$ cat src/rtl/dot_product_pkg.sv
// Shared constants and FSM encoding for the dot-product feeder.
package dot_product_pkg;

    localparam int ELEM_W        = 4;
    localparam int N_LANE        = 4;
    localparam int RES_W         = 10;
    localparam int LIDX_W        = $clog2(N_LANE);
    localparam int CORE_LAT_COMB = 2;
    localparam int CORE_LAT_PIPE = 4;

    typedef enum logic [1:0] {
        COLLECT = 2'd0,
        WAIT    = 2'd1,
        RESULT  = 2'd2
    } state_e;

endpackage

$ cat src/rtl/dot_product_feeder.sv
// Serial-to-parallel operand feeder for the 4-lane dot-product core: packs x/y
// pairs into the lanes, waits CORE_LAT edges, and returns the captured result.
module dot_product_feeder
    import dot_product_pkg::*;
#(
    parameter int CORE_LAT = CORE_LAT_COMB,
    parameter int CNT_W    = 16
) (
    input  logic              i_clk,
    input  logic              i_rstn,
    input  logic              i_valid,
    output logic              o_ready,
    input  logic [ELEM_W-1:0] i_x,
    input  logic [ELEM_W-1:0] i_y,
    input  logic              i_last,
    output logic [ELEM_W-1:0] o_a,
    output logic [ELEM_W-1:0] o_b,
    output logic [ELEM_W-1:0] o_c,
    output logic [ELEM_W-1:0] o_d,
    output logic [ELEM_W-1:0] o_e,
    output logic [ELEM_W-1:0] o_f,
    output logic [ELEM_W-1:0] o_g,
    output logic [ELEM_W-1:0] o_h,
    input  logic [RES_W-1:0]  i_dp_out,
    output logic              o_res_valid,
    input  logic              i_res_ready,
    output logic [RES_W-1:0]  o_res,
    output logic              o_busy,
    output logic [CNT_W-1:0]  o_vec_cnt
);

    localparam int WCNT_W = $clog2(CORE_LAT + 1);

    state_e              state_q, state_d;
    logic [LIDX_W-1:0]   idx_q, idx_d;
    logic [WCNT_W-1:0]   wcnt_q, wcnt_d;
    logic [ELEM_W-1:0]   x_q [N_LANE];
    logic [ELEM_W-1:0]   x_d [N_LANE];
    logic [ELEM_W-1:0]   y_q [N_LANE];
    logic [ELEM_W-1:0]   y_d [N_LANE];
    logic [RES_W-1:0]    res_q, res_d;
    logic                res_valid_q, res_valid_d;
    logic [CNT_W-1:0]    vec_cnt_q, vec_cnt_d;
    logic                ready_en_q;
    logic                accept_s;

    // ready_en_q keeps o_ready low until the first edge after reset release
    assign o_ready  = (state_q == COLLECT) && ready_en_q;
    assign o_busy   = (state_q != COLLECT);
    assign accept_s = i_valid && o_ready;

    // Next-state, lane packing, wait counting and result capture
    always_comb begin
        state_d     = state_q;
        idx_d       = idx_q;
        wcnt_d      = wcnt_q;
        x_d         = x_q;
        y_d         = y_q;
        res_d       = res_q;
        res_valid_d = res_valid_q;
        vec_cnt_d   = vec_cnt_q;
        case (state_q)
            COLLECT: begin
                if (accept_s) begin
                    x_d[idx_q] = i_x;
                    y_d[idx_q] = i_y;
                    if ((idx_q == LIDX_W'(N_LANE - 1)) || i_last) begin
                        for (int i = 0; i < N_LANE; i++) begin
                            if (LIDX_W'(i) > idx_q) begin
                                x_d[i] = {ELEM_W{1'b0}};
                                y_d[i] = {ELEM_W{1'b0}};
                            end else begin
                                x_d[i] = x_d[i];
                                y_d[i] = y_d[i];
                            end
                        end
                        idx_d   = {LIDX_W{1'b0}};
                        wcnt_d  = {WCNT_W{1'b0}};
                        state_d = WAIT;
                    end else begin
                        idx_d = idx_q + LIDX_W'(1);
                    end
                end else begin
                    idx_d = idx_q;
                end
            end
            WAIT: begin
                // Lanes have been stable since entry; the core output is valid now
                if (wcnt_q == WCNT_W'(CORE_LAT)) begin
                    res_d       = i_dp_out;
                    res_valid_d = 1'b1;
                    state_d     = RESULT;
                end else begin
                    wcnt_d = wcnt_q + WCNT_W'(1);
                end
            end
            RESULT: begin
                if (i_res_ready) begin
                    res_valid_d = 1'b0;
                    vec_cnt_d   = vec_cnt_q + CNT_W'(1);
                    state_d     = COLLECT;
                end else begin
                    res_valid_d = 1'b1;
                end
            end
            default: begin
                state_d = COLLECT;
            end
        endcase
    end

    // State and datapath registers
    always_ff @(posedge i_clk or negedge i_rstn) begin
        if (!i_rstn) begin
            state_q     <= COLLECT;
            idx_q       <= {LIDX_W{1'b0}};
            wcnt_q      <= {WCNT_W{1'b0}};
            res_q       <= {RES_W{1'b0}};
            res_valid_q <= 1'b0;
            vec_cnt_q   <= {CNT_W{1'b0}};
            ready_en_q  <= 1'b0;
            for (int i = 0; i < N_LANE; i++) begin
                x_q[i] <= {ELEM_W{1'b0}};
                y_q[i] <= {ELEM_W{1'b0}};
            end
        end else begin
            state_q     <= state_d;
            idx_q       <= idx_d;
            wcnt_q      <= wcnt_d;
            res_q       <= res_d;
            res_valid_q <= res_valid_d;
            vec_cnt_q   <= vec_cnt_d;
            ready_en_q  <= 1'b1;
            for (int i = 0; i < N_LANE; i++) begin
                x_q[i] <= x_d[i];
                y_q[i] <= y_d[i];
            end
        end
    end

    assign o_a         = x_q[0];
    assign o_b         = x_q[1];
    assign o_c         = x_q[2];
    assign o_d         = x_q[3];
    assign o_e         = y_q[0];
    assign o_f         = y_q[1];
    assign o_g         = y_q[2];
    assign o_h         = y_q[3];
    assign o_res       = res_q;
    assign o_res_valid = res_valid_q;
    assign o_vec_cnt   = vec_cnt_q;

endmodule

$ cat config.mk
export PLATFORM = asap7
export DESIGN_NAME = dot_product_feeder
export DESIGN_NICKNAME = d
export VERILOG_FILES = /design/src/rtl/dot_product_pkg.sv /design/src/rtl/dot_product_feeder.sv
export SDC_FILE = /design/constraint.sdc
export NUM_CORES = 1
export LEC_CHECK = 0
export BUFFER_PORTS_ARGS = -buffer_cell BUFx2_ASAP7_75t_R
export CELL_PAD_IN_SITES_DETAIL_PLACEMENT = 0
export CELL_PAD_IN_SITES_GLOBAL_PLACEMENT = 1
export CORE_AREA = 1.5 1.5 12.4 12.6
export CORNER = WC
export CTS_CLUSTER_SIZE = 14
export DETAILED_ROUTE_END_ITERATION = 12
export DIE_AREA = 0 0 13.9 14.1
export GPL_TIMING_DRIVEN = 0
export PLACE_DENSITY_LB_ADDON = 0.1
export SLEW_MARGIN = 20
export SYNTH_ARGS = -nofsm -noshare
export SYNTH_HDL_FRONTEND = slang
export SYNTH_SLANG_ARGS = --single-unit
$ cat constraint.sdc
# times in ps, capacitances in fF
create_clock -name i_clk -period 440 [get_ports i_clk]
set_input_delay 66 -clock i_clk [delete_from_list [all_inputs] [get_ports i_clk]]
set_output_delay 66 -clock i_clk [all_outputs]
set_load 0.5 [all_outputs]
==> impl_metrics.json, run 1 <==
{
  "layout-drive-gt1-share": 0.371,
  "clk_latency_ps": 91,
  "critPathRequiredTime_ps": 502,
  "route.detailed.drc": 0,
  "slew_violations": 0,
  "status": "finished, final reports clean",
  "h-tree-depth": 3,
  "wl_um": 956,
  "cp-start-kind": "flip-flop",
  "cp_slowest_cell": "DFFASRHQNx1",
  "start_util": 0.395,
  "critPathCaptureType": "flip-flop",
  "drv_cap": 0,
  "clkTransAtPathRegs_ps": 36,
  "num_vias": 3236,
  "syn_area_per_cell_um2": 0.153,
  "fin_ws_ps": 15.1,
  "cts_tree": "done",
  "final_common_cell": "BUFx2",
  "n_antenna_cell": 0,
  "dieArea_um2": 196,
  "grt_pass1_wl_um": 1530,
  "track_usage": 0.0612,
  "cts_resized": 0,
  "ir_drop_uv": 4150,
  "first_global_vias": 3052,
  "port_buffers": 83,
  "setup_tns_ps": 0,
  "slew_headroom": 0.683,
  "seq_area_frac_synth": 0.540,
  "nets": 490,
  "regArea_um2": 25.0,
  "die_w_um": 13.9,
  "synth_cell_type_count": 30,
  "pre_cts_ws_ps": 4.02,
  "most-common-layout-cells": "BUFx2 (92), TIEHIx1 (67), INVx1 (66), DFFASRHQNx1 (66), NAND2x1 (33)",
  "p_per_area_nw_per_um2": 10200,
  "ys_ff_latch": 66,
  "finalClockSkew_ps": 6.71,
  "grt.overflow.total": 0,
  "ys.warnings.count": 1,
  "timing.fmax_mhz": 2350,
  "path_max_fanout": 10,
  "cp_common_cell": "BUFx3",
  "syn-cell-area_um2": 46.3,
  "rsz0062_at_grt": "false",
  "grt_max_degree": 26,
  "leakage_uw": 0.548,
  "cts_buffer_depth": 2,
  "setup_viol": 0,
  "worst_pin_slew_ps": 101,
  "fp.dieH_um": 14.1,
  "coreArea_um2": 117,
  "period_needed_ps": 425,
  "path_cells": "INVx2 > OR5x1 > BUFx3 > BUFx3 > NAND2x1 > OA211x2 > BUFx6f",
  "fillers": 654,
  "multiInputGateArea_um2": 16.0,
  "viasPerCell": 5.86,
  "syn2layout_area_growth_pct": 30.1,
  "cts.sinks": 66,
  "detailedRoute.firstIterationViolations": 85,
  "min-delay-path-class": "in -> async",
  "crit_arrival_ps": 487,
  "place_congestion": 0.511,
  "cts_root_buf": "BUFx4",
  "synthCells": 302,
  "cts_made_buffers": 9,
  "ant_nets": 0,
  "first_pass_iters": 3,
  "io_pins": 84,
  "detailed_place_hpwl_um": 733,
  "hold_violations": 0,
  "row_count": 40,
  "timing.final.crit_share": 0.966,
  "max_stage_delay_ps": 108,
  "criticalPathCategory": "reg -> reg",
  "wire_per_inst_um": 1.73
}
Yosys cell counts (all sizes together):
cell type,instances,share of area
OA211,8,0.020
AO22,18,0.051
OR2,2,0.0057
AND2,7,0.013
OAI21,2,0.0050
OR4,7,0.016
INV,68,0.065
AO32,1,0.0025
OR3,10,0.019
AO21,8,0.015
AOI22,1,0.0031
OA21,20,0.044
NOR2,1,0.0019
AND3,5,0.0094
TIEHI,1,0.00094
BUF,19,0.048
XNOR2,14,0.050
DFFASRHQN,66,0.54
NAND2,33,0.062
OR5,9,0.023
AND4,2,0.0047
stage by stage:
step	area (um2)	total power, uW	util	hold slack (ps)	std cells
CTS	60.2	623	0.513	4.31	551
finish	60.3	617	0.514	6.04	552
global route	60.3	647	0.514	0.177	552
global placement	57.6	514	0.491	100	531
detailed placement	58.2	517	0.497	86.8	533
floorplan	49.2	432	-	37.8	368
final timing paths:
check                             from            to  slack, ps  cells past startpoint
max                           idx_q[1]        o_b[3]         15                      7
min                             i_rstn  o_vec_cnt[7]          6                      2
max reg2reg                   idx_q[1]        o_b[3]         15                      7
min reg2reg                     o_g[2]        o_g[2]         99                      2
max in group asynchronous       i_rstn        o_g[1]        345                      3
min in group i_clk         i_dp_out[2]      o_res[2]          8                      2
sequential cells by signal, summed over array words and instances (netlist names):
| register | count |
|---|---|
| o_f | 4 |
| ready_en_q | 1 |
| o_b | 4 |
| state_q | 2 |
| wcnt_q | 2 |
| o_d | 4 |
| o_c | 4 |
| o_vec_cnt | 16 |
| o_res_valid | 1 |
| o_res | 10 |
| o_a | 4 |
| o_h | 4 |
| o_g | 4 |
| o_e | 4 |
| idx_q | 2 |
critical path: cells and delay by family, from the launching register on:
kind	cells	cell delay, ps
AOI/OAI and AO/OA	1	43
buffers and inverters	4	147
DFF	1	108
and+or+nand+nor	2	94
per-layer routing:
layer / part of all wire / up-vias / routed length (um) / track usage
M5: 0.046 / 0 / 44 / 0.0246
M2: 0.41 / 1795 / 396 / 0.140
M6: 0 / 0 / 0 / 0
M3: 0.47 / 161 / 449 / 0.115
M4: 0.068 / 56 / 65 / 0.0218
M1: - / 1224 / - / -
M7: 0 / - / 0 / 0
logic make-up after synthesis:
group	synth area share
AO/OA/AOI/OAI	0.141
XOR/XNOR	0.0500
buffers and inverters	0.113
flip-flops	0.540
other	0.000944
AND/OR/NAND/NOR	0.155
power breakdown:
group / switching (uW) / leakage (uW) / internal, uW
sequential: 38.8 / 0.156 / 205
combinational: 108 / 0.361 / 160
clock: 49.8 / 0.0317 / 54.9
repair_timing:
| action | CTS | global route |
|---|---|---|
| setup endpoints to repair | 2 | 10 |
| hold buffers | 1 | 0 |
| setup buffers | 1 | 1 |
| gates cloned | 0 | 0 |
| hold endpoints to repair | 17 | 0 |
| pin swaps | 0 | 0 |
layout make-up:
cell class	count	share of cell area
buffer	19	0.0368
timing repair buffer	88	0.114
tie	67	0.0486
inverter	68	0.0501
sequential	66	0.415
clock buffer	13	0.0266
clock inverter	3	0.00363
tap	80	0.0387
multi-input combinational	148	0.266
Note: power is estimated with default switching activity, not from simulation.
==> run 2: changes to the inputs <==
==> constraint.sdc (replaced) <==
# times in ps, capacitances in fF
create_clock -name i_clk -period 410 [get_ports i_clk]
set_input_delay 61.5 -clock i_clk [delete_from_list [all_inputs] [get_ports i_clk]]
set_output_delay 61.5 -clock i_clk [all_outputs]
set_load 0.5 [all_outputs]
==> impl_metrics.json, run 2 (synthesis gave the netlist of run 1 again) <==
{
  "fin_cells": 577,
  "worst_pin_slew_ps": 90.2,
  "num_vias": 3261,
  "start_util": 0.395,
  "crit_arrival_ps": 461,
  "timing.final.crit_share": 0.976,
  "h-tree-depth": 3,
  "path_cells": "BUFx6f > OR5x1 > BUFx6f > OR5x1 > XNOR2x1",
  "ir_drop_uv": 4460,
  "critPathRequiredTime_ps": 471,
  "crit_family": "simple AND/OR/NAND/NOR gates",
  "final_common_cell": "BUFx2",
  "viasPerCell": 5.65,
  "cp_slowest_cell": "DFFASRHQNx1",
  "coreArea_um2": 117,
  "path_max_fanout": 10,
  "finalClockSkew_ps": 5.84,
  "slew_headroom": 0.718,
  "largest_reg_flops": 16,
  "track_usage": 0.0617,
  "setup_tns_ps": 0,
  "leakage_uw": 0.579,
  "wire_per_inst_um": 1.67,
  "cts_tree": "done",
  "most-common-layout-cells": "BUFx2 (119), TIEHIx1 (67), DFFASRHQNx1 (66)",
  "setup_viol": 0,
  "period_needed_ps": 400,
  "first_global_vias": 3148,
  "first_pass_iters": 3,
  "io_pins": 84,
  "fillers": 682,
  "drv_cap": 0,
  "detailed_place_hpwl_um": 736,
  "cts.sinks": 66,
  "port_buffers": 83,
  "dp.cells": 533,
  "row_count": 40,
  "cts_made_buffers": 9,
  "max_stage_delay_ps": 106,
  "timing.fmax_mhz": 2500,
  "hold_violations": 0,
  "min-delay-path-class": "in -> reg",
  "fp.dieH_um": 14.1,
  "clkTransAtPathRegs_ps": 32,
  "cts_root_buf": "BUFx4",
  "cts_buffer_depth": 2,
  "status": "finished, final reports clean",
  "route.detailed.drc": 0,
  "syn2layout_area_growth_pct": 34.2,
  "ant_nets": 0,
  "grt_pass1_wl_um": 1550,
  "worst-path-buf-inv": 2,
  "detailedRoute.firstIterationViolations": 42,
  "pre_cts_ws_ps": -24.8,
  "fin_total_pwr_uw": 671,
  "wl_um": 966,
  "clk_latency_ps": 89,
  "grt.overflow.total": 0,
  "nets": 516,
  "rsz0062_at_grt": "false",
  "slew_violations": 0,
  "n_antenna_cell": 0,
  "cp-start-kind": "flip-flop",
  "die_w_um": 13.9,
  "layout-drive-gt1-share": 0.406,
  "place_congestion": 0.504,
  "grt_max_degree": 32,
  "criticalPathCategory": "reg -> reg",
  "p_per_area_nw_per_um2": 10800,
  "critPathCaptureType": "flip-flop",
  "dieArea_um2": 196,
  "fin_ws_ps": 9.98
}
[run 2: report_power, final]
| group | total (uW) | switching (uW) | leakage, uW | internal [uW] |
|---|---|---|---|---|
| registers | 259 | 39.2 | 0.156 | 220 |
| logic | 304 | 121 | 0.394 | 182 |
| clock network | 108 | 50.4 | 0.0296 | 57.6 |
| total | 671 | 211 | 0.579 | 459 |
[run 2: area by class of cell]
| cell class | instances | area (um2) | area share |
|---|---|---|---|
| Tie cell | 67 | 2.93 | 0.0471 |
| Sequential cell | 66 | 25.0 | 0.402 |
| Inverter | 68 | 3.03 | 0.0488 |
| Multi-Input combinational cell | 148 | 16.1 | 0.258 |
| Clock inverter | 1 | 0.0729 | 0.00117 |
| Clock buffer | 14 | 1.65 | 0.0265 |
| Buffer | 19 | 2.30 | 0.0371 |
| Tap cell | 80 | 2.33 | 0.0375 |
| Timing Repair Buffer | 114 | 8.78 | 0.141 |
[run 2: final timing paths]
| kind | from | to | slack, ps | cells after the start |
|---|---|---|---|---|
| setup / recovery | state_q[1] | o_vec_cnt[15] | 10 | 5 |
| hold / removal | i_x[1] | o_d[1] | 8 | 2 |
| setup reg to reg | state_q[1] | o_vec_cnt[15] | 10 | 5 |
| hold reg to reg | o_g[3] | o_g[3] | 99 | 2 |
| max in group asynchronous | i_rstn | o_g[1] | 338 | 3 |
| min in group asynchronous | i_rstn | idx_q[0] | 23 | 3 |
[run 2: routing by layer]
layer,global-route usage,wire [um],vias to the layer above
M1,-,-,1276
M2,0.137,396,1770
M3,0.118,453,151
M4,0.0196,61,64
M5,0.0288,54,0
M6,0,0,0
M7,0,0,-
[run 2: worst reg2reg max path, stage by stage (launching register included)]
cell         delay, ps
DFFASRHQNx1        106
BUFx6f              42
OR5x1               82
BUFx6f              40
OR5x1               82
XNOR2x1             21
[run 2: repair_timing]
item / CTS / global route
pin swaps: 0 / 4
hold endpoints to repair: 17 / 10
endpoints found under the setup margin: 13 / 23
setup buffers: 4 / 8
cloned: 0 / 0
hold buffers: 7 / 10
gates resized for setup: 0 / 3
[run 2: metrics by stage]
stage / hold slack, ps / cell area [um2] / utilization
floorplan: 33.3 / 49.3 / -
global placement: 100 / 57.6 / 0.492
detailed placement: 76.6 / 58.2 / 0.497
CTS: 0.159 / 60.8 / 0.518
global route: 1.14 / 62.2 / 0.530
finish: 7.55 / 62.2 / 0.530
==> run 3: changes to the inputs <==
--- a/config.mk
+++ b/config.mk
@@ -6,15 +6,13 @@
 export NUM_CORES = 1
 export LEC_CHECK = 0
 export BUFFER_PORTS_ARGS = -buffer_cell BUFx2_ASAP7_75t_R
-export CELL_PAD_IN_SITES_DETAIL_PLACEMENT = 0
-export CELL_PAD_IN_SITES_GLOBAL_PLACEMENT = 1
 export CORE_AREA = 1.5 1.5 12.4 12.6
 export CORNER = WC
 export CTS_CLUSTER_SIZE = 14
 export DETAILED_ROUTE_END_ITERATION = 12
 export DIE_AREA = 0 0 13.9 14.1
 export GPL_TIMING_DRIVEN = 0
-export PLACE_DENSITY_LB_ADDON = 0.1
+export PLACE_DENSITY_LB_ADDON = 0.05
 export SLEW_MARGIN = 20
 export SYNTH_ARGS = -nofsm -noshare
 export SYNTH_HDL_FRONTEND = slang
==> impl_metrics.json, run 3 (synthesis gave the netlist of run 1 again) <==
{
  "status": "finished, final reports clean",
  "min-delay-path-class": "in -> reg",
  "rsz0062_at_grt": "true",
  "die_w_um": 13.9,
  "timing.final.crit_share": 0.977,
  "io_pins": 84,
  "layout-drive-gt1-share": 0.406,
  "worst_pin_slew_ps": 92.8,
  "finalClockSkew_ps": 6.44,
  "port_buffers": 83,
  "grt.overflow.total": 0,
  "final_common_cell": "BUFx2",
  "setup_viol": 0,
  "final_core_util": 0.530,
  "detailed_place_hpwl_um": 739,
  "crit_arrival_ps": 460,
  "row_count": 40,
  "dieArea_um2": 196,
  "first_global_vias": 3112,
  "wl_um": 960,
  "timing.fmax_mhz": 2500,
  "setup_tns_ps": 0,
  "fp.dieH_um": 14.1,
  "critPathCaptureType": "flip-flop",
  "viasPerCell": 5.78,
  "ir_drop_uv": 4560,
  "start_util": 0.395,
  "place_congestion": 0.514,
  "syn2layout_area_growth_pct": 34.1,
  "route.detailed.drc": 0,
  "period_needed_ps": 401,
  "h-tree-depth": 3,
  "slew_violations": 0,
  "cts_root_buf": "BUFx4",
  "cts_tree": "done",
  "slew_headroom": 0.710,
  "wire_per_inst_um": 1.66,
  "cts_buffer_depth": 2,
  "largest_reg_flops": 16,
  "leakage_uw": 0.579,
  "n_antenna_cell": 0,
  "critPathRequiredTime_ps": 469,
  "grt_max_degree": 26,
  "p_per_area_nw_per_um2": 10700,
  "most-common-layout-cells": "BUFx2 (116), TIEHIx1 (67), INVx1 (66), DFFASRHQNx1 (66), NAND2x1 (33)",
  "clkTransAtPathRegs_ps": 35,
  "nets": 516,
  "track_usage": 0.0609,
  "cts.sinks": 66,
  "coreArea_um2": 117,
  "criticalPathCategory": "reg -> reg",
  "detailedRoute.firstIterationViolations": 78,
  "drv_cap": 0,
  "path_max_fanout": 9,
  "cts_made_buffers": 9,
  "num_vias": 3338,
  "cp-start-kind": "flip-flop",
  "grt_pass1_wl_um": 1530,
  "clk_latency_ps": 90,
  "hold_violations": 0,
  "ant_nets": 0,
  "first_pass_iters": 3
}
run 3: changes by cell type in the layout (fill, tap and decap cells not counted), sizes merged:
cell / before / now
INV: 69 / 74
BUF: 147 / 143
run 3: final cells by class:
| class | count | area [um2] |
|---|---|---|
| tie | 67 | 2.93 |
| sequential | 66 | 25.0 |
| multi-input combinational | 148 | 16.1 |
| tap | 80 | 2.33 |
| clock buffer | 10 | 1.12 |
| clock inverter | 6 | 0.481 |
| buffer | 19 | 2.33 |
| inverter | 68 | 3.02 |
| timing repair buffer | 114 | 8.85 |
| fill | 691 | 55.1 |
run 3: where the power goes:
group	leakage (uW)	internal (uW)	switching [uW]
registers	0.156	219	39.7
logic	0.397	182	121
clock network	0.0265	44.3	56.3
run 3: timing repair:
item	CTS	global route
endpoints found under the hold margin	26	10
resized for setup	0	3
hold buffers	9	9
pin swaps	0	1
endpoints found under the setup margin	15	13
setup buffers	7	4
run 3: final timing paths:
check / endpoint / slack, ps / cells after the start / start
worst min register to register: o_c[3] / 99 / 2 / o_c[3]
worst max-delay path: o_vec_cnt[12] / 9 / 5 / state_q[1]
worst min-delay path: o_h[0] / 6 / 2 / i_y[0]
min in group asynchronous: o_d[1] / 22 / 3 / i_rstn
max in group asynchronous: o_vec_cnt[14] / 293 / 4 / i_rstn
worst max register to register: o_vec_cnt[12] / 9 / 5 / state_q[1]
run 3: routing by layer:
metal | vias up | share of wire | global-route usage | wire, um
M1 | 1277 | - | - | -
M2 | 1826 | 0.42 | 0.141 | 402
M3 | 181 | 0.46 | 0.114 | 437
M4 | 54 | 0.072 | 0.0186 | 69
M5 | 0 | 0.052 | 0.0267 | 50
M6 | 0 | 0 | 0 | 0
M7 | - | 0 | 0 | 0
run 3: per-stage QoR:
step / hold slack [ps] / power, uW / setup slack [ps] / instances / area [um2]
after global routing: 0.850 / 695 / -1.88 / 578 / 62.1
after global placement: 100 / 552 / -24.5 / 531 / 57.6
after CTS: 0.426 / 665 / 2.94 / 565 / 61.0
after floorplan: 33.3 / 464 / 1.39 / 368 / 49.3
final: 5.65 / 663 / 9.32 / 578 / 62.1
after detailed placement: 85.3 / 555 / -23.6 / 533 / 58.2
run 3: critical path, stage by stage, from the launching register on:
cell,delay [ps]
DFFASRHQNx1,107
BUFx6f,40
OR5x1,81
BUFx6f,38
OR5x1,80
XNOR2x1,21
